===== src/rtl/collector_pkg.sv =====
// collector_pkg: shared types and defaults for the byte-to-word collector.
//   state_e           - packing FSM state (IDLE: no bytes held, COLLECT: partial word held)
//   DEF_*             - default parameter values for the collector and its FIFO
//   cnt_w(depth)      - width of an occupancy counter able to hold 0..depth
package collector_pkg;

  typedef enum logic {
    IDLE    = 1'b0,
    COLLECT = 1'b1
  } state_e;

  localparam int DEF_DATA_W      = 8;
  localparam int DEF_WORD_BEATS  = 2;
  localparam int DEF_FIFO_DEPTH  = 4;
  localparam int DEF_TIMEOUT_CYC = 16;

  function automatic int cnt_w(input int depth);
    return $clog2(depth + 1);
  endfunction

endpackage


===== src/rtl/collector_sync_fifo.sv =====
// collector_sync_fifo: single-clock FIFO with a combinational head.
//   clk, reset       - clock, synchronous active-high reset
//   wr_en, wr_data   - push (ignored when full)
//   rd_en            - pop (ignored when empty)
//   rd_data          - head entry; when empty, holds the last popped entry (0 after reset)
//   count            - entries stored
//   full, empty      - occupancy flags
module collector_sync_fifo
  import collector_pkg::*;
#(
  parameter int W     = DEF_DATA_W * DEF_WORD_BEATS + 1,
  parameter int DEPTH = DEF_FIFO_DEPTH
) (
  input  logic                            clk,
  input  logic                            reset,
  input  logic                            wr_en,
  input  logic [W-1:0]                    wr_data,
  input  logic                            rd_en,
  output logic [W-1:0]                    rd_data,
  output logic [$clog2(DEPTH+1)-1:0]      count,
  output logic                            full,
  output logic                            empty
);

  localparam int PTR_W = $clog2(DEPTH);
  localparam int CNT_W = cnt_w(DEPTH);

  logic [W-1:0]     mem [DEPTH];
  logic [PTR_W-1:0] wr_ptr, rd_ptr;
  logic [CNT_W-1:0] count_q;
  logic [W-1:0]     hold_q;
  logic             do_wr, do_rd;

  assign full  = (count_q == CNT_W'(DEPTH));
  assign empty = (count_q == '0);
  assign count = count_q;
  assign do_wr = wr_en && !full;
  assign do_rd = rd_en && !empty;

  // Storage needs no reset: an entry is only visible once count covers it.
  always_ff @(posedge clk) begin
    if (do_wr) mem[wr_ptr] <= wr_data;
  end

  // Pointers wrap naturally because DEPTH is a power of 2.
  always_ff @(posedge clk) begin
    if (reset) begin
      wr_ptr  <= '0;
      rd_ptr  <= '0;
      count_q <= '0;
      hold_q  <= '0;
    end else begin
      if (do_wr) wr_ptr <= wr_ptr + PTR_W'(1);
      if (do_rd) begin
        rd_ptr <= rd_ptr + PTR_W'(1);
        hold_q <= mem[rd_ptr];
      end
      case ({do_wr, do_rd})
        2'b10:   count_q <= count_q + CNT_W'(1);
        2'b01:   count_q <= count_q - CNT_W'(1);
        default: count_q <= count_q;
      endcase
    end
  end

  // Once drained, the head slot may hold stale data from an earlier lap,
  // so the output falls back to the last word actually handed out.
  assign rd_data = empty ? hold_q : mem[rd_ptr];

endmodule


===== src/rtl/byte_word_collector.sv =====
// byte_word_collector: packs a valid/ready byte stream into little-endian words,
// buffers them in a FIFO and presents them on a valid/ready word port.
//   clk, reset          - clock, synchronous active-high reset
//   data_bus, valid     - input beat and qualifier
//   ready               - a beat can be accepted (FIFO not full)
//   flush               - close the current partial word (zero-padded, word_partial=1)
//   word_out            - FIFO head word
//   word_partial        - head word was closed by flush
//   word_valid          - FIFO non-empty
//   word_ready          - downstream takes the head word
//   fifo_count          - words stored
//   timeout_pulse       - one-cycle pulse when an idle partial word is discarded
// Optional build macro COLLECTOR_TIMEOUT_EN enables the idle-timeout discard;
// without it partial words are held indefinitely and timeout_pulse is 0.
module byte_word_collector
  import collector_pkg::*;
#(
  parameter int DATA_W      = DEF_DATA_W,
  parameter int WORD_BEATS  = DEF_WORD_BEATS,
  parameter int FIFO_DEPTH  = DEF_FIFO_DEPTH,
  parameter int TIMEOUT_CYC = DEF_TIMEOUT_CYC
) (
  input  logic                              clk,
  input  logic                              reset,
  input  logic [DATA_W-1:0]                 data_bus,
  input  logic                              valid,
  output logic                              ready,
  input  logic                              flush,
  output logic [DATA_W*WORD_BEATS-1:0]      word_out,
  output logic                              word_partial,
  output logic                              word_valid,
  input  logic                              word_ready,
  output logic [$clog2(FIFO_DEPTH+1)-1:0]   fifo_count,
  output logic                              timeout_pulse
);

  localparam int WORD_W = DATA_W * WORD_BEATS;
  localparam int BEAT_W = $clog2(WORD_BEATS);

  state_e              state_q, state_d;
  logic [BEAT_W-1:0]   beat_q, beat_d;
  logic [WORD_W-1:0]   asm_q, asm_d, merged;

  logic accept, last_beat, flush_act, push, push_partial, expire;
  logic fifo_full, fifo_empty;

  assign ready     = !fifo_full;
  assign accept    = valid && ready;
  assign last_beat = accept && (beat_q == BEAT_W'(WORD_BEATS - 1));
  // Flush only matters with bytes held and room to store the word.
  assign flush_act = flush && (state_q == COLLECT) && !fifo_full;
  // A flush whose concurrent beat completes the word is just a normal push.
  assign push         = last_beat || flush_act;
  assign push_partial = flush_act && !last_beat;

  // Assembly register with the incoming beat merged in. Unfilled lanes are
  // already zero because the register is cleared whenever a word closes.
  always_comb begin
    merged = asm_q;
    if (accept) merged[beat_q*DATA_W +: DATA_W] = data_bus;
  end

`ifdef COLLECTOR_TIMEOUT_EN
  localparam int IDLE_W = $clog2(TIMEOUT_CYC + 1);
  logic [IDLE_W-1:0] idle_q;
  logic              pulse_q;

  // Expires on the TIMEOUT_CYC-th consecutive beat-less cycle in COLLECT;
  // a beat or a flush in that cycle takes priority.
  assign expire = (state_q == COLLECT) && !accept && !flush_act &&
                  (idle_q == IDLE_W'(TIMEOUT_CYC - 1));

  always_ff @(posedge clk) begin
    if (reset) begin
      idle_q  <= '0;
      pulse_q <= 1'b0;
    end else begin
      pulse_q <= expire;
      if (accept || state_d != COLLECT) idle_q <= '0;
      else                               idle_q <= idle_q + IDLE_W'(1);
    end
  end

  assign timeout_pulse = pulse_q;
`else
  logic unused_timeout;
  assign unused_timeout = ^TIMEOUT_CYC;
  assign expire         = 1'b0;
  assign timeout_pulse  = 1'b0;
`endif

  // Next-state / assembly update
  always_comb begin
    state_d = state_q;
    beat_d  = beat_q;
    asm_d   = asm_q;
    if (push || expire) begin
      state_d = IDLE;
      beat_d  = '0;
      asm_d   = '0;
    end else if (accept) begin
      state_d = COLLECT;
      beat_d  = beat_q + BEAT_W'(1);
      asm_d   = merged;
    end
  end

  always_ff @(posedge clk) begin
    if (reset) begin
      state_q <= IDLE;
      beat_q  <= '0;
      asm_q   <= '0;
    end else begin
      state_q <= state_d;
      beat_q  <= beat_d;
      asm_q   <= asm_d;
    end
  end

  logic [WORD_W:0] fifo_rd;

  collector_sync_fifo #(
    .W     (WORD_W + 1),
    .DEPTH (FIFO_DEPTH)
  ) u_fifo (
    .clk     (clk),
    .reset   (reset),
    .wr_en   (push),
    .wr_data ({push_partial, merged}),
    .rd_en   (word_valid && word_ready),
    .rd_data (fifo_rd),
    .count   (fifo_count),
    .full    (fifo_full),
    .empty   (fifo_empty)
  );

  assign word_valid   = !fifo_empty;
  assign word_out     = fifo_rd[WORD_W-1:0];
  assign word_partial = fifo_rd[WORD_W];

endmodule


===== config.mk =====
export PLATFORM = ihp-sg13g2
export DESIGN_NAME = byte_word_collector
export DESIGN_NICKNAME = d
export VERILOG_FILES = /design/src/rtl/collector_pkg.sv /design/src/rtl/collector_sync_fifo.sv /design/src/rtl/byte_word_collector.sv
export SDC_FILE = /design/constraint.sdc
export NUM_CORES = 1
export LEC_CHECK = 0
export ABC_AREA = 1
export BUFFER_PORTS_ARGS = -buffer_cell sg13g2_buf_2
export CAP_MARGIN = 40
export CORE_ASPECT_RATIO = 1.75
export CORE_MARGIN = 22
export CORE_UTILIZATION = 36
export DETAILED_ROUTE_END_ITERATION = 7
export PLACE_DENSITY = 0.65
export SLEW_MARGIN = 20
export SYNTH_ARGS = -nofsm -noshare
export SYNTH_HDL_FRONTEND = slang
export SYNTH_SLANG_ARGS = --single-unit
export TNS_END_PERCENT = 100

===== constraint.sdc =====
create_clock -name clk -period 1.53 [get_ports clk]
set_input_delay 0.153 -clock clk [delete_from_list [all_inputs] [get_ports clk]]
set_output_delay 0.153 -clock clk [all_outputs]
set_load 0.01 [all_outputs]

=== Word-level counts from Yosys, hierarchy flattened ===
Memory sizes are Yosys's and may differ from the RTL's. A register that Yosys moved wholly into a read port is not among the register bits.
Index checks and enable logic that the tools add are counted.

* Add/sub/neg operators: 6
* Equal/unequal tests: 3
* Shifts and indexed selects: 2
* Muxes and demuxes: 8
* Reductions and logical operators: 15

{| class="wikitable"
|+ Operators with widths
! kind !! number
|-
| 4-bit negator with 34-bit output || 1
|-
| 8-bit by 34-bit variable shift with 16-bit output, first input constant || 1
|-
| 8-bit by 34-bit variable part select with 16-bit output || 1
|-
| 17-bit two-way mux || 1
|-
| 16-bit bitwise mux || 1
|-
| 16-bit two-way mux || 1
|-
| 1-bit logical AND || 8
|-
| 3-bit one-hot mux with 2 select lines || 1
|-
| 2-bit by 1-bit adder with 2-bit output, second input constant || 2
|-
| 2-bit two-way mux || 2
|-
| 3-bit by 1-bit adder with 3-bit output, second input constant || 1
|-
| 3-bit equality test, second input constant || 1
|-
| 1-bit logical NOT || 3
|-
| 3-bit logical NOT || 1
|-
| 3-bit by 1-bit subtractor with 3-bit output, second input constant || 1
|-
| 2-bit by 1-bit equality test with 1-bit output, second input constant || 1
|-
| 2-bit equality test, second input constant || 1
|-
| 1-bit two-way mux || 2
|-
| 2-bit nonzero test || 1
|-
| 2-bit OR reduction || 1
|-
| 1-bit adder, second input constant || 1
|-
| 1-bit logical OR || 1
|}

* Register bits: 42
* RAM bits: 68
* Input port bits: 13
* Output and inout bits: 23
* Word-level logic and storage cells: 42
* Memories kept: 1

{| class="wikitable"
|+ Memories
! memory !! depth !! bits a word !! rd ports !! clocked after Yosys merged registers in !! write ports !! RTL line !! source
|-
| u_fifo.mem || 4 || 17 || 1 || 1 || 1 || collector_sync_fifo.sv:28 || <nowiki>logic [W-1:0] mem [DEPTH];</nowiki>
|}

=== Logic depth before layout (Yosys ltp) ===
Gate-level depths: netlist (run 1).

* Depth after elaboration: 8
* Mapped depth: 11

=== Modules after synthesis ===
Synthesis (run 1) repeated with hierarchy kept, for this count alone.

* Cells, all modules: 659
* Area total of the unflattened synthesis: 10,053.6 µm²

{| class="wikitable"
|+ By module, submodules not included
! module !! times used !! cells an instance !! area each (µm²) !! seq. area each (µm²)
|-
| collector_sync_fifo || 1 || 519 || 8,182.9 || 4,604.9
|-
| byte_word_collector || 1 || 140 || 1,870.6 || 881.8
|}

=== Least setup slack after synthesis (run 1) ===
OpenSTA, ideal clock, no wires.

* Path type: flip-flop to flip-flop
* From: reg u_fifo.count_q[0] (netlist: u_fifo.count[0])
* To: mem u_fifo.mem[1][13] (netlist bit)
* Setup time: 0.126 ns
* Data arrival time: 1.053 ns
* Setup slack: 0.351 ns
* Stages on the path, launching flop included: 12
* Period minus slack after synthesis: 1.179 ns
* Cells stage by stage: dfrbpq_1 -> nor2_2 -> nand2_2 -> nand3_1 -> buf_8 -> nand2_2 -> nand2_2 -> nor2_2 -> buf_8 -> buf_16 -> nand2_1 -> o21ai_1

* Longest elaborated chain between the ends: 8

{| class="wikitable"
|+ RTL lines
! what !! RTL line !! source
|-
| start, declared || collector_sync_fifo.sv:30 || <nowiki>logic [CNT_W-1:0] count_q;</nowiki>
|-
| start signal, assigned || collector_sync_fifo.sv:59 || <nowiki>2'b10: count_q <= count_q + CNT_W'(1);</nowiki>
|-
| start signal, assigned || collector_sync_fifo.sv:60 || <nowiki>2'b01: count_q <= count_q - CNT_W'(1);</nowiki>
|-
| start signal, assigned || collector_sync_fifo.sv:61 || <nowiki>default: count_q <= count_q;</nowiki>
|-
| 3-bit equality test * || collector_sync_fifo.sv:34 || <nowiki>assign full = (count_q == CNT_W'(DEPTH));</nowiki>
|-
| 1-bit logical NOT * || byte_word_collector.sv:47 || <nowiki>assign ready = !fifo_full;</nowiki>
|-
| named net ready || byte_word_collector.sv:27 || <nowiki>output logic ready,</nowiki>
|-
| 1-bit logical AND || byte_word_collector.sv:48 || <nowiki>assign accept = valid && ready;</nowiki>
|-
| 1-bit logical AND || byte_word_collector.sv:49 || <nowiki>assign last_beat = accept && (beat_q == BEAT_W'(WORD_BEATS - 1));</nowiki>
|-
| 1-bit logical OR || byte_word_collector.sv:53 || <nowiki>assign push = last_beat || flush_act;</nowiki>
|-
| 1-bit logical AND || collector_sync_fifo.sv:37 || <nowiki>assign do_wr = wr_en && !full;</nowiki>
|-
| 1-bit two-way mux || collector_sync_fifo.sv:42 || <nowiki>if (do_wr) mem[wr_ptr] <= wr_data;</nowiki>
|-
| 1-bit two-way mux (implied by the code) || collector_sync_fifo.sv:42 ||
|-
| end, declared || collector_sync_fifo.sv:28 ||
|}

Mark *: on every way through the listed nets, which the timed path passes. The rest lies on a longest branch.

=== Worst setup path after layout (run 1) ===
* From: reg u_fifo.count_q[0] (netlist: u_fifo.count[0])
* To: mem u_fifo.mem[0][12] (netlist bit)

* Longest elaborated chain between the ends: 8

{| class="wikitable"
|+ RTL lines
! what !! RTL line
|-
| 3-bit equality test * || collector_sync_fifo.sv:34
|-
| 1-bit logical NOT * || collector_sync_fifo.sv:37, byte_word_collector.sv:47, byte_word_collector.sv:51
|-
| 1-bit logical AND || byte_word_collector.sv:48
|-
| 1-bit logical AND || byte_word_collector.sv:49
|-
| 1-bit logical OR || byte_word_collector.sv:53
|-
| 1-bit logical AND || collector_sync_fifo.sv:37
|-
| 1-bit two-way mux || collector_sync_fifo.sv:42
|-
| 1-bit two-way mux (implied by the code) || collector_sync_fifo.sv:42
|}

Every way passes the cells marked *; elsewhere a longest branch is shown, timed or not.

==> results of run 1 <==
[synthesized netlist by cell type]
| cell type | number | area (um^2) |
|---|---|---|
| nor3_2 | 3 | 49.0 |
| and3_1 | 1 | 12.7 |
| nor2b_1 | 3 | 27.2 |
| o21ai_1 | 103 | 934 |
| nor2_1 | 43 | 312 |
| nor3_1 | 4 | 36.3 |
| inv_1 | 87 | 474 |
| buf_2 | 2 | 18.1 |
| buf_8 | 15 | 354 |
| tielo | 1 | 7.26 |
| a22oi_1 | 17 | 184 |
| dfrbpq_1 | 112 | 5490 |
| a21oi_2 | 11 | 160 |
| buf_4 | 1 | 14.5 |
| nand2b_1 | 1 | 9.07 |
| nand4_1 | 1 | 10.9 |
| xnor2_1 | 1 | 14.5 |
| inv_4 | 1 | 10.9 |
| nor2_2 | 14 | 152 |
| nand2_2 | 5 | 54.4 |
| buf_16 | 5 | 227 |
| buf_1 | 22 | 160 |
| nand3_1 | 4 | 36.3 |
| tiehi | 1 | 7.26 |
| nand2_1 | 109 | 791 |
| a21oi_1 | 64 | 581 |
[critical path, delay by kind of cell, from the launching register on]
kind | cells | cell delay (ps)
simple gates | 4 | 400
compound gates | 2 | 210
buf+inv | 3 | 460
flops | 1 | 220
[power by group through the flow]
stage                     clock [W]  sequential (W)  combinational [W]
after floorplan                   0         0.00547            0.00209
after global placement            0         0.00552            0.00309
after detailed placement          0         0.00554            0.00313
after CTS                   0.00241         0.00550            0.00315
after global routing        0.00250         0.00556            0.00361
final                       0.00236         0.00550            0.00313
[what timing repair did]
item | in CTS | in global routing
endpoints found under the setup margin | 0 | 57
gates resized for setup | 0 | 13
setup buffers | 0 | 12
hold endpoints to repair | 0 | 0
[per-layer routing]
metal / track usage / share of wire / vias to the layer above
Metal1: - / - / 2411
Metal2: 0.139 / 0.58 / 1782
Metal4: 0 / 0.020 / 0
Metal3: 0.0761 / 0.40 / 54
Metal5: 0 / 0 / -
[final timing paths]
path                                                     end  slack (ps)  cells past startpoint
worst max-delay path             u_fifo.mem[0][12]$_DFFE_PP_         110                      9
worst min-delay path            u_fifo.count[1]$_SDFFE_PP0P_          50                      2
worst max register to register   u_fifo.mem[0][12]$_DFFE_PP_         110                      9
worst min register to register          state_q$_SDFFE_PP0P_         290                      2
[logic make-up (layout without fill, tap and decap cells)]
| kind of cell | after synthesis | in the layout |
|---|---|---|
| compound gates | 195 | 195 |
| simple gates | 188 | 188 |
| buf+inv | 133 | 223 |
| flops | 112 | 112 |
| other cells | 2 | 113 |
| xor+xnor | 1 | 1 |
[state kept, by name, indices dropped and copies added (netlist names), named ones only]
signal,count
asm_q,16
beat_q,1
state_q,1
u_fifo.count,3
u_fifo.hold_q,17
u_fifo.mem,68
u_fifo.rd_ptr,2
u_fifo.wr_ptr,2
[cell type report]
type                            instances  area share
Sequential cell                       112       0.458
Multi-Input combinational cell        384       0.281
Timing Repair Buffer                  118      0.0890
Tie cell                              113      0.0685
Clock buffer                           17      0.0626
Inverter                               88      0.0405
[through the flow]
step | TNS (ps) | total power [W] | utilization | std cells | worst slack (ps)
final | 0 | 0.0110 | 0.433 | 832 | 110
after global placement | 0 | 0.00861 | 0.400 | 803 | 144
after floorplan | 0 | 0.00756 | - | 742 | 351
after global routing | -145 | 0.0117 | 0.433 | 832 | -26.4
after CTS | 0 | 0.0111 | 0.427 | 820 | 0.187
after detailed placement | 0 | 0.00867 | 0.400 | 803 | 92.0
==> flow_summary.ini, run 1 <==
[outcome]
status = finished, violations left
violations = max-fanout violations

[cells_and_area]
final_area_um2 = 12000
antenna_cells = 0
num-nets-final = 847
final_common_cell = tiehi
syn_to_final_growth_pct = 18.3
drive_gt1_frac = 0.141
mostFrequentLayoutCells = 112 x tiehi, 111 x dfrbpq_1, 109 x nand2_1
multi_input_area_um2 = 3370
seq_area_um2 = 5490
fillerInstances = 1732

[grt]
antenna_found_initial = 0
grt_pass1_vias = 4381
grt_overflow = 0
grt_usage = 0.0519
grt_pass1_wl_mm = 26.5
grt_max_degree = 17

[worst_hold_path]
hold_start = reset
hold_path_class = in -> reg

[drt]
route.metal4.wl_um = 339
vias = 4247
wl_metal3_mm = 6.76
metal2_length_mm = 9.61
ant_nets = 0
vias_per_cell = 5.10
wl_mm = 16.7
first_pass_iters = 4
drtIter0Drc = 153
route.detailed.drc = 0
post_drt_wl_per_cell_um = 20.1

[placed_design]
place.gp.congestion = 0.476
hpwlAfterDp_mm = 13.4
io_buffers = 34
placedInstanceArea_um2 = 11100

[power_and_ir_drop]
power.density_nw_per_um2 = 917
clkPwrFrac = 0.215
p_switching_w = 0.00287
sequentialPowerShare = 0.500
power_frac_comb = 0.285
ir_drop_mv = 10.9
p_int_w = 0.00811
switching_share = 0.261
p_leak_nw = 1030

[timing]
period_minus_slack_ps = 1420
max_freq_mhz = 704
post-route-period-util = 0.928
finClkSkew_ps = 9.17
max_slew_margin = 0.844
worstMarginPinSlew_ps = 392
holdWs_ps = 46.8
drv_fanout = 1
rsz0062_at_grt = yes
finalHoldViolations = 0
setup_viol = 0
drv_slew = 0

[logic_synthesis]
synth_cell_type_count = 26
yosysSeqAreaShare = 0.542
synth-xor-area-share = 0.00143
synth-simple-area-share = 0.147
synth_seq_cells = 112
syn_area_um2 = 10100
synth_comb_area_leader = compound AO/OA/AOI/OAI gates
synthCells = 631
syn_avg_cell_area_um2 = 16.0
synth_warnings = 1
synthMuxAreaShare = 0
synth_compound_area_frac = 0.184

[clocking]
clock_latency_ps = 300
cts_buffers = 17
cts.path.max_buffers = 2
clockRootBuffer = buf_8
cts_hold_buf = 0
cts_tree = built
clock_sinks = 112
htreeDepth = 4
path_clk_slew_ps = 30

[floorplanning]
die_w_um = 171
io_pins = 36
coreArea_um2 = 27700
nWellTaps = 0
rows = 58
dieArea_um2 = 45400
die_h_um = 266
start_util = 0.366

[critical_path]
cp_data_required_time_ps = 1690
crit_path_cell_trace = nor2_2 > nand2_2 > nand3_1 > buf_2 > buf_1 > o21ai_1 > buf_2 > nand2_1 > o21ai_1
cpPeakStageDelay_ps = 220
arrival_ps = 1580
crit_slowest_cell = dfrbpq_1
start_kind = register
worstSetupStartpoint = u_fifo.count[0]$_SDFFE_PP0P_
critPathMaxFanout = 8
r2r-start = u_fifo.count[0]$_SDFFE_PP0P_
critPathCaptureType = register
critPathKind = reg -> reg

[flow_run]
drv_cap = 0
(Power assumes the default switching activity.)
==> run 2, diff against run 1 <==
--- a/config.mk
+++ b/config.mk
@@ -13,6 +13,7 @@
 export CORE_UTILIZATION = 36
 export DETAILED_ROUTE_END_ITERATION = 7
 export PLACE_DENSITY = 0.65
+export SETUP_SLACK_MARGIN = 0.2
 export SLEW_MARGIN = 20
 export SYNTH_ARGS = -nofsm -noshare
 export SYNTH_HDL_FRONTEND = slang
==> run 2 against run 1 <==
Compared with the run above: the flow still finishes with violations (max-fanout violations); register-to-register slack gained 140 ps; clock skew increased by 2.6 ps; flip-flop and latch count stayed put; die area is the same; worst hold slack gained 7.7 ps; first-iteration DRC count increased by 10%; sequential power about the same; non-clock buffer count grew 40; clock power about the same; critical path type is now reg -> out; largest power group unchanged.
==> flow_summary.ini, run 2 (synthesis results as in run 1) <==
[outcome]
status = finished, violations left
violations = max-fanout violations

[cells_and_area]
final_area_um2 = 12800
num-nets-final = 887
seq_area_um2 = 5500
final_cells = 872
final_common_cell = tiehi
drive_gt1_frac = 0.190
antenna_cells = 0
multi_input_area_um2 = 3450
postLayoutCoreUtil = 0.463
mostFrequentLayoutCells = 112 x tiehi, 107 x dfrbpq_1, 103 x o21ai_1
top_register = u_fifo.mem
largest_reg_flops = 68
largestRegisters = u_fifo.mem (68), u_fifo.hold_q (17), asm_q (16)
fillerInstances = 1670
syn_to_final_growth_pct = 26.5

[timing]
finClkSkew_ps = 11.8
max_slew_margin = 0.894
tns_ps = 0
finalWorstSetupSlack_ps = 167
period_minus_slack_ps = 1360
post-route-period-util = 0.891
rsz0062_at_grt = yes
drv_slew = 0
max_freq_mhz = 734
finalHoldViolations = 0
worstMarginPinSlew_ps = 266
setup_viol = 0
drv_fanout = 1

[clocking]
clockRootBuffer = buf_8
path_clk_slew_ps = 30
cts_buffers = 17
clock_sinks = 112
htreeDepth = 4
cts_hold_buf = 0
cts_tree = built
cts.path.max_buffers = 2
clock_latency_ps = 300

[critical_path]
arrival_ps = 1210
critPathKind = reg -> out
r2r_cells = 13
regToRegSetupSlack_ps = 250
r2r-end = u_fifo.hold_q[10]$_SDFFE_PP0P_
start_kind = register
cp_data_required_time_ps = 1380
worstSetupEndpoint = word_out[8]
critPathCaptureType = primary output
critPathMaxFanout = 6

[worst_hold_path]
hold_depth = 2
hold_path_class = in -> reg

[drt]
ant_nets = 0
route.detailed.drc = 0
post_drt_wl_per_cell_um = 20.2
vias = 4489
first_pass_iters = 4
wl_mm = 17.6
vias_per_cell = 5.15
drtIter0Drc = 169

[floorplanning]
die_h_um = 266
rows = 58
coreArea_um2 = 27700
io_pins = 36
die_w_um = 171
nWellTaps = 0
start_util = 0.366
dieArea_um2 = 45400

[power_and_ir_drop]
p_leak_nw = 1000
power.density_nw_per_um2 = 914
ir_drop_mv = 22.7

[placed_design]
io_buffers = 34
place.gp.congestion = 0.476
hpwlAfterDp_mm = 13.4
placedInstanceArea_um2 = 11100
dp_slack_ps = 92.0
dp_cells = 803

[grt]
grt_pass1_wl_mm = 27.3
grt_usage = 0.0534
antenna_found_initial = 0
grt_overflow = 0
grt_pass1_vias = 4527
grt_max_degree = 17

[flow_run]
drv_cap = 0
==> run 2: timing repair <==
action | CTS | global route
pin swaps | 33 | 37
setup buffers | 27 | 25
gates resized for setup | 44 | 56
endpoints found under the setup margin | 80 | 113
==> run 2: worst max-delay path, cell delays in order, from the launching register on <==
cell and delay, ps:
dfrbpq_2 240, buf_8 110, buf_2 80, nand2_1 50, o21ai_1 60, a22oi_1 100
buf_2 120, a21oi_2 70, buf_2 90
==> run 2: worst min-delay path by stage <==
stage / startpoint / to / slack [ps]
2_1_floorplan: reset / u_fifo.count[1]$_SDFFE_PP0P_ / 210
3_3_place_gp: state_q$_SDFFE_PP0P_ / state_q$_SDFFE_PP0P_ / 290
3_5_place_dp: state_q$_SDFFE_PP0P_ / state_q$_SDFFE_PP0P_ / 280
4_1_cts: reset / u_fifo.count[1]$_SDFFE_PP0P_ / 20
5_1_grt: reset / u_fifo.count[1]$_SDFFE_PP0P_ / 30
6_report: reset / u_fifo.count[1]$_SDFFE_PP0P_ / 50
==> run 2: power by group <==
| group | internal (W) | switching [W] |
|---|---|---|
| clock network | 0.00156 | 0.000795 |
| registers | 0.00527 | 0.000253 |
| logic | 0.00178 | 0.00205 |
| total | 0.00861 | 0.00309 |
==> run 2: layer usage <==
metal	routed length, um	track usage	vias up	part of all wire
Metal5	0	0	-	0
Metal4	296	0	0	0.017
Metal3	7070	0.0775	68	0.40
Metal2	10300	0.144	1932	0.58
Metal1	-	-	2489	-
==> run 2: stage by stage <==
| step | hold WS [ps] | power [W] |
|---|---|---|
| 6_report | 54.5 | 0.0117 |
| 5_1_grt | 29.3 | 0.0124 |
| 4_1_cts | 24.6 | 0.0114 |
| 3_5_place_dp | 284 | 0.00867 |
| 3_3_place_gp | 286 | 0.00861 |
| 2_1_floorplan | 206 | 0.00756 |
==> run 2: cell type report <==
class / instances / share of cell area
Multi-Input combinational cell: 384 / 0.270
Sequential cell: 112 / 0.429
Tie cell: 113 / 0.0641
Clock buffer: 17 / 0.0585
Inverter: 88 / 0.0378
Timing Repair Buffer: 158 / 0.141
==> run 3, diff against run 2 <==
--- a/config.mk
+++ b/config.mk
@@ -10,9 +10,9 @@
 export CAP_MARGIN = 40
 export CORE_ASPECT_RATIO = 1.75
 export CORE_MARGIN = 22
-export CORE_UTILIZATION = 36
+export CORE_UTILIZATION = 30
 export DETAILED_ROUTE_END_ITERATION = 7
-export PLACE_DENSITY = 0.65
+export PLACE_DENSITY = 0.58
 export SETUP_SLACK_MARGIN = 0.2
 export SLEW_MARGIN = 20
 export SYNTH_ARGS = -nofsm -noshare
==> run 3 against run 2 <==
Compared with the run above: the flow still finishes with violations (max-fanout violations); clock-buffer cell count stayed put; sequential share of layout area is 0.28 points lower; via count hardly changed; die area is 16% higher; utilization is 7.9 points lower; worst hold slack worse by 15 ps; register-to-register slack worse by 110 ps; critical path depth is 1 lower; global-route usage is 0.57 points lower; largest cell class unchanged; highest routed layer unchanged.
==> flow_summary.ini, run 3 (synthesis results as in run 1) <==
[outcome]
status = finished, violations left
violations = max-fanout violations

[grt]
grt_pass1_wl_mm = 27.7
grtUsagemetal3 = 0.0665
grt_usage = 0.0477
use_metal2 = 0.132
gr-usage-metal4 = 0.000348
antenna_found_initial = 0
grt_overflow = 0
grt_pass1_vias = 4424
grt-busiest-layer = Metal2
grt_max_degree = 17

[cells_and_area]
seq_area_um2 = 5500
fillerInstances = 2182
num-nets-final = 905
multi_input_area_um2 = 3450
final_cells = 890
antenna_cells = 0
mostFrequentLayoutCells = 112 x tiehi, 107 x dfrbpq_1, 103 x o21ai_1
postLayoutCoreUtil = 0.384
drive_gt1_frac = 0.200
syn_to_final_growth_pct = 27.3
largest_reg_flops = 68
final_common_cell = tiehi
top_register = u_fifo.mem
largestRegisters = u_fifo.mem (68), u_fifo.hold_q (17), asm_q (16)

[floorplanning]
rows = 64
coreArea_um2 = 33600
nWellTaps = 0
die_h_um = 287
start_util = 0.302
die_w_um = 183
dieArea_um2 = 52500
io_pins = 36

[timing]
post-route-period-util = 0.910
drv_fanout = 1
max_freq_mhz = 718
rsz0062_at_grt = yes
tns_ps = 0
drv_slew = 0
finalHoldViolations = 0
finClkSkew_ps = 9.36
setup_viol = 0
max_slew_margin = 0.884
period_minus_slack_ps = 1390
worstMarginPinSlew_ps = 290

[critical_path]
critPathKind = reg -> out
critPathCaptureType = primary output
critPathMaxFanout = 5
cp_data_required_time_ps = 1380
start_kind = register
arrival_ps = 1240

[placed_design]
hpwlAfterDp_mm = 13.9
place.gp.congestion = 0.493
io_buffers = 34
dp_cells = 803

[clocking]
path_clk_slew_ps = 30
cts_tree = built
clock_sinks = 112
clock_latency_ps = 310
clockRootBuffer = buf_8
cts.path.max_buffers = 2
htreeDepth = 4
cts_buffers = 17
cts_hold_buf = 0

[drt]
route.detailed.drc = 0
vias = 4487
drtIter0Drc = 180
wl_mm = 18.2
vias_per_cell = 5.04
first_pass_iters = 4
post_drt_wl_per_cell_um = 20.4
ant_nets = 0

[power_and_ir_drop]
ir_drop_mv = 16.3
p_leak_nw = 1350
power.density_nw_per_um2 = 911

[flow_run]
drv_cap = 0

[worst_hold_path]
hold_path_class = in -> reg
-- run 3: power by group --
group | internal [W] | switching, W
registers | 0.00526 | 0.000245
logic | 0.00177 | 0.00207
clock network | 0.00157 | 0.000812
-- run 3: per-stage QoR --
step	instance area, um^2	hold WS (ps)	setup slack (ps)	power [W]
4_1_cts	12200	19.3	127	0.0115
2_1_floorplan	10900	206	351	0.00756
6_report	12900	39.1	137	0.0117
3_3_place_gp	11100	283	171	0.00868
3_5_place_dp	11100	287	144	0.00871
5_1_grt	12900	18.1	33.1	0.0124
-- run 3: area by class of cell --
type | instances | share of cell area
multi-input cells | 384 | 0.268
tie cells | 113 | 0.0636
repair buffers | 176 | 0.146
clock buffers | 17 | 0.0582
inverters | 88 | 0.0380
flip-flops and latches | 112 | 0.426
-- run 3: final timing paths --
path | cells after the start | start | end | slack [ps]
setup / recovery | 7 | register | word_out[5] | 140
hold / removal | 2 | reset | u_fifo.count[1]$_SDFFE_PP0P_ | 40
setup reg to reg | 14 | register | u_fifo.hold_q[14]$_SDFFE_PP0P_ | 140
hold reg to reg | 2 | state_q$_SDFFE_PP0P_ | state_q$_SDFFE_PP0P_ | 290
-- run 3: repair_timing --
action | CTS | global route
setup endpoints to repair | 47 | 96
pin swaps | 17 | 31
setup buffers | 25 | 45
endpoints found under the hold margin | 0 | 0
resized for setup | 42 | 57
-- run 3: critical path, cell delays in order (launching register included) --
cell,delay [ps]
dfrbpq_2,240
buf_1,110
buf_8,80
buf_1,80
a21oi_1,70
a22oi_1,160
a21oi_1,100
buf_2,90
-- run 3: metal layers --
| metal | vias to the layer above | wire, um |
|---|---|---|
| Metal2 | 1908 | 10800 |
| Metal3 | 56 | 7050 |
| Metal5 | - | 0 |
| Metal1 | 2523 | - |
| Metal4 | 0 | 377 |
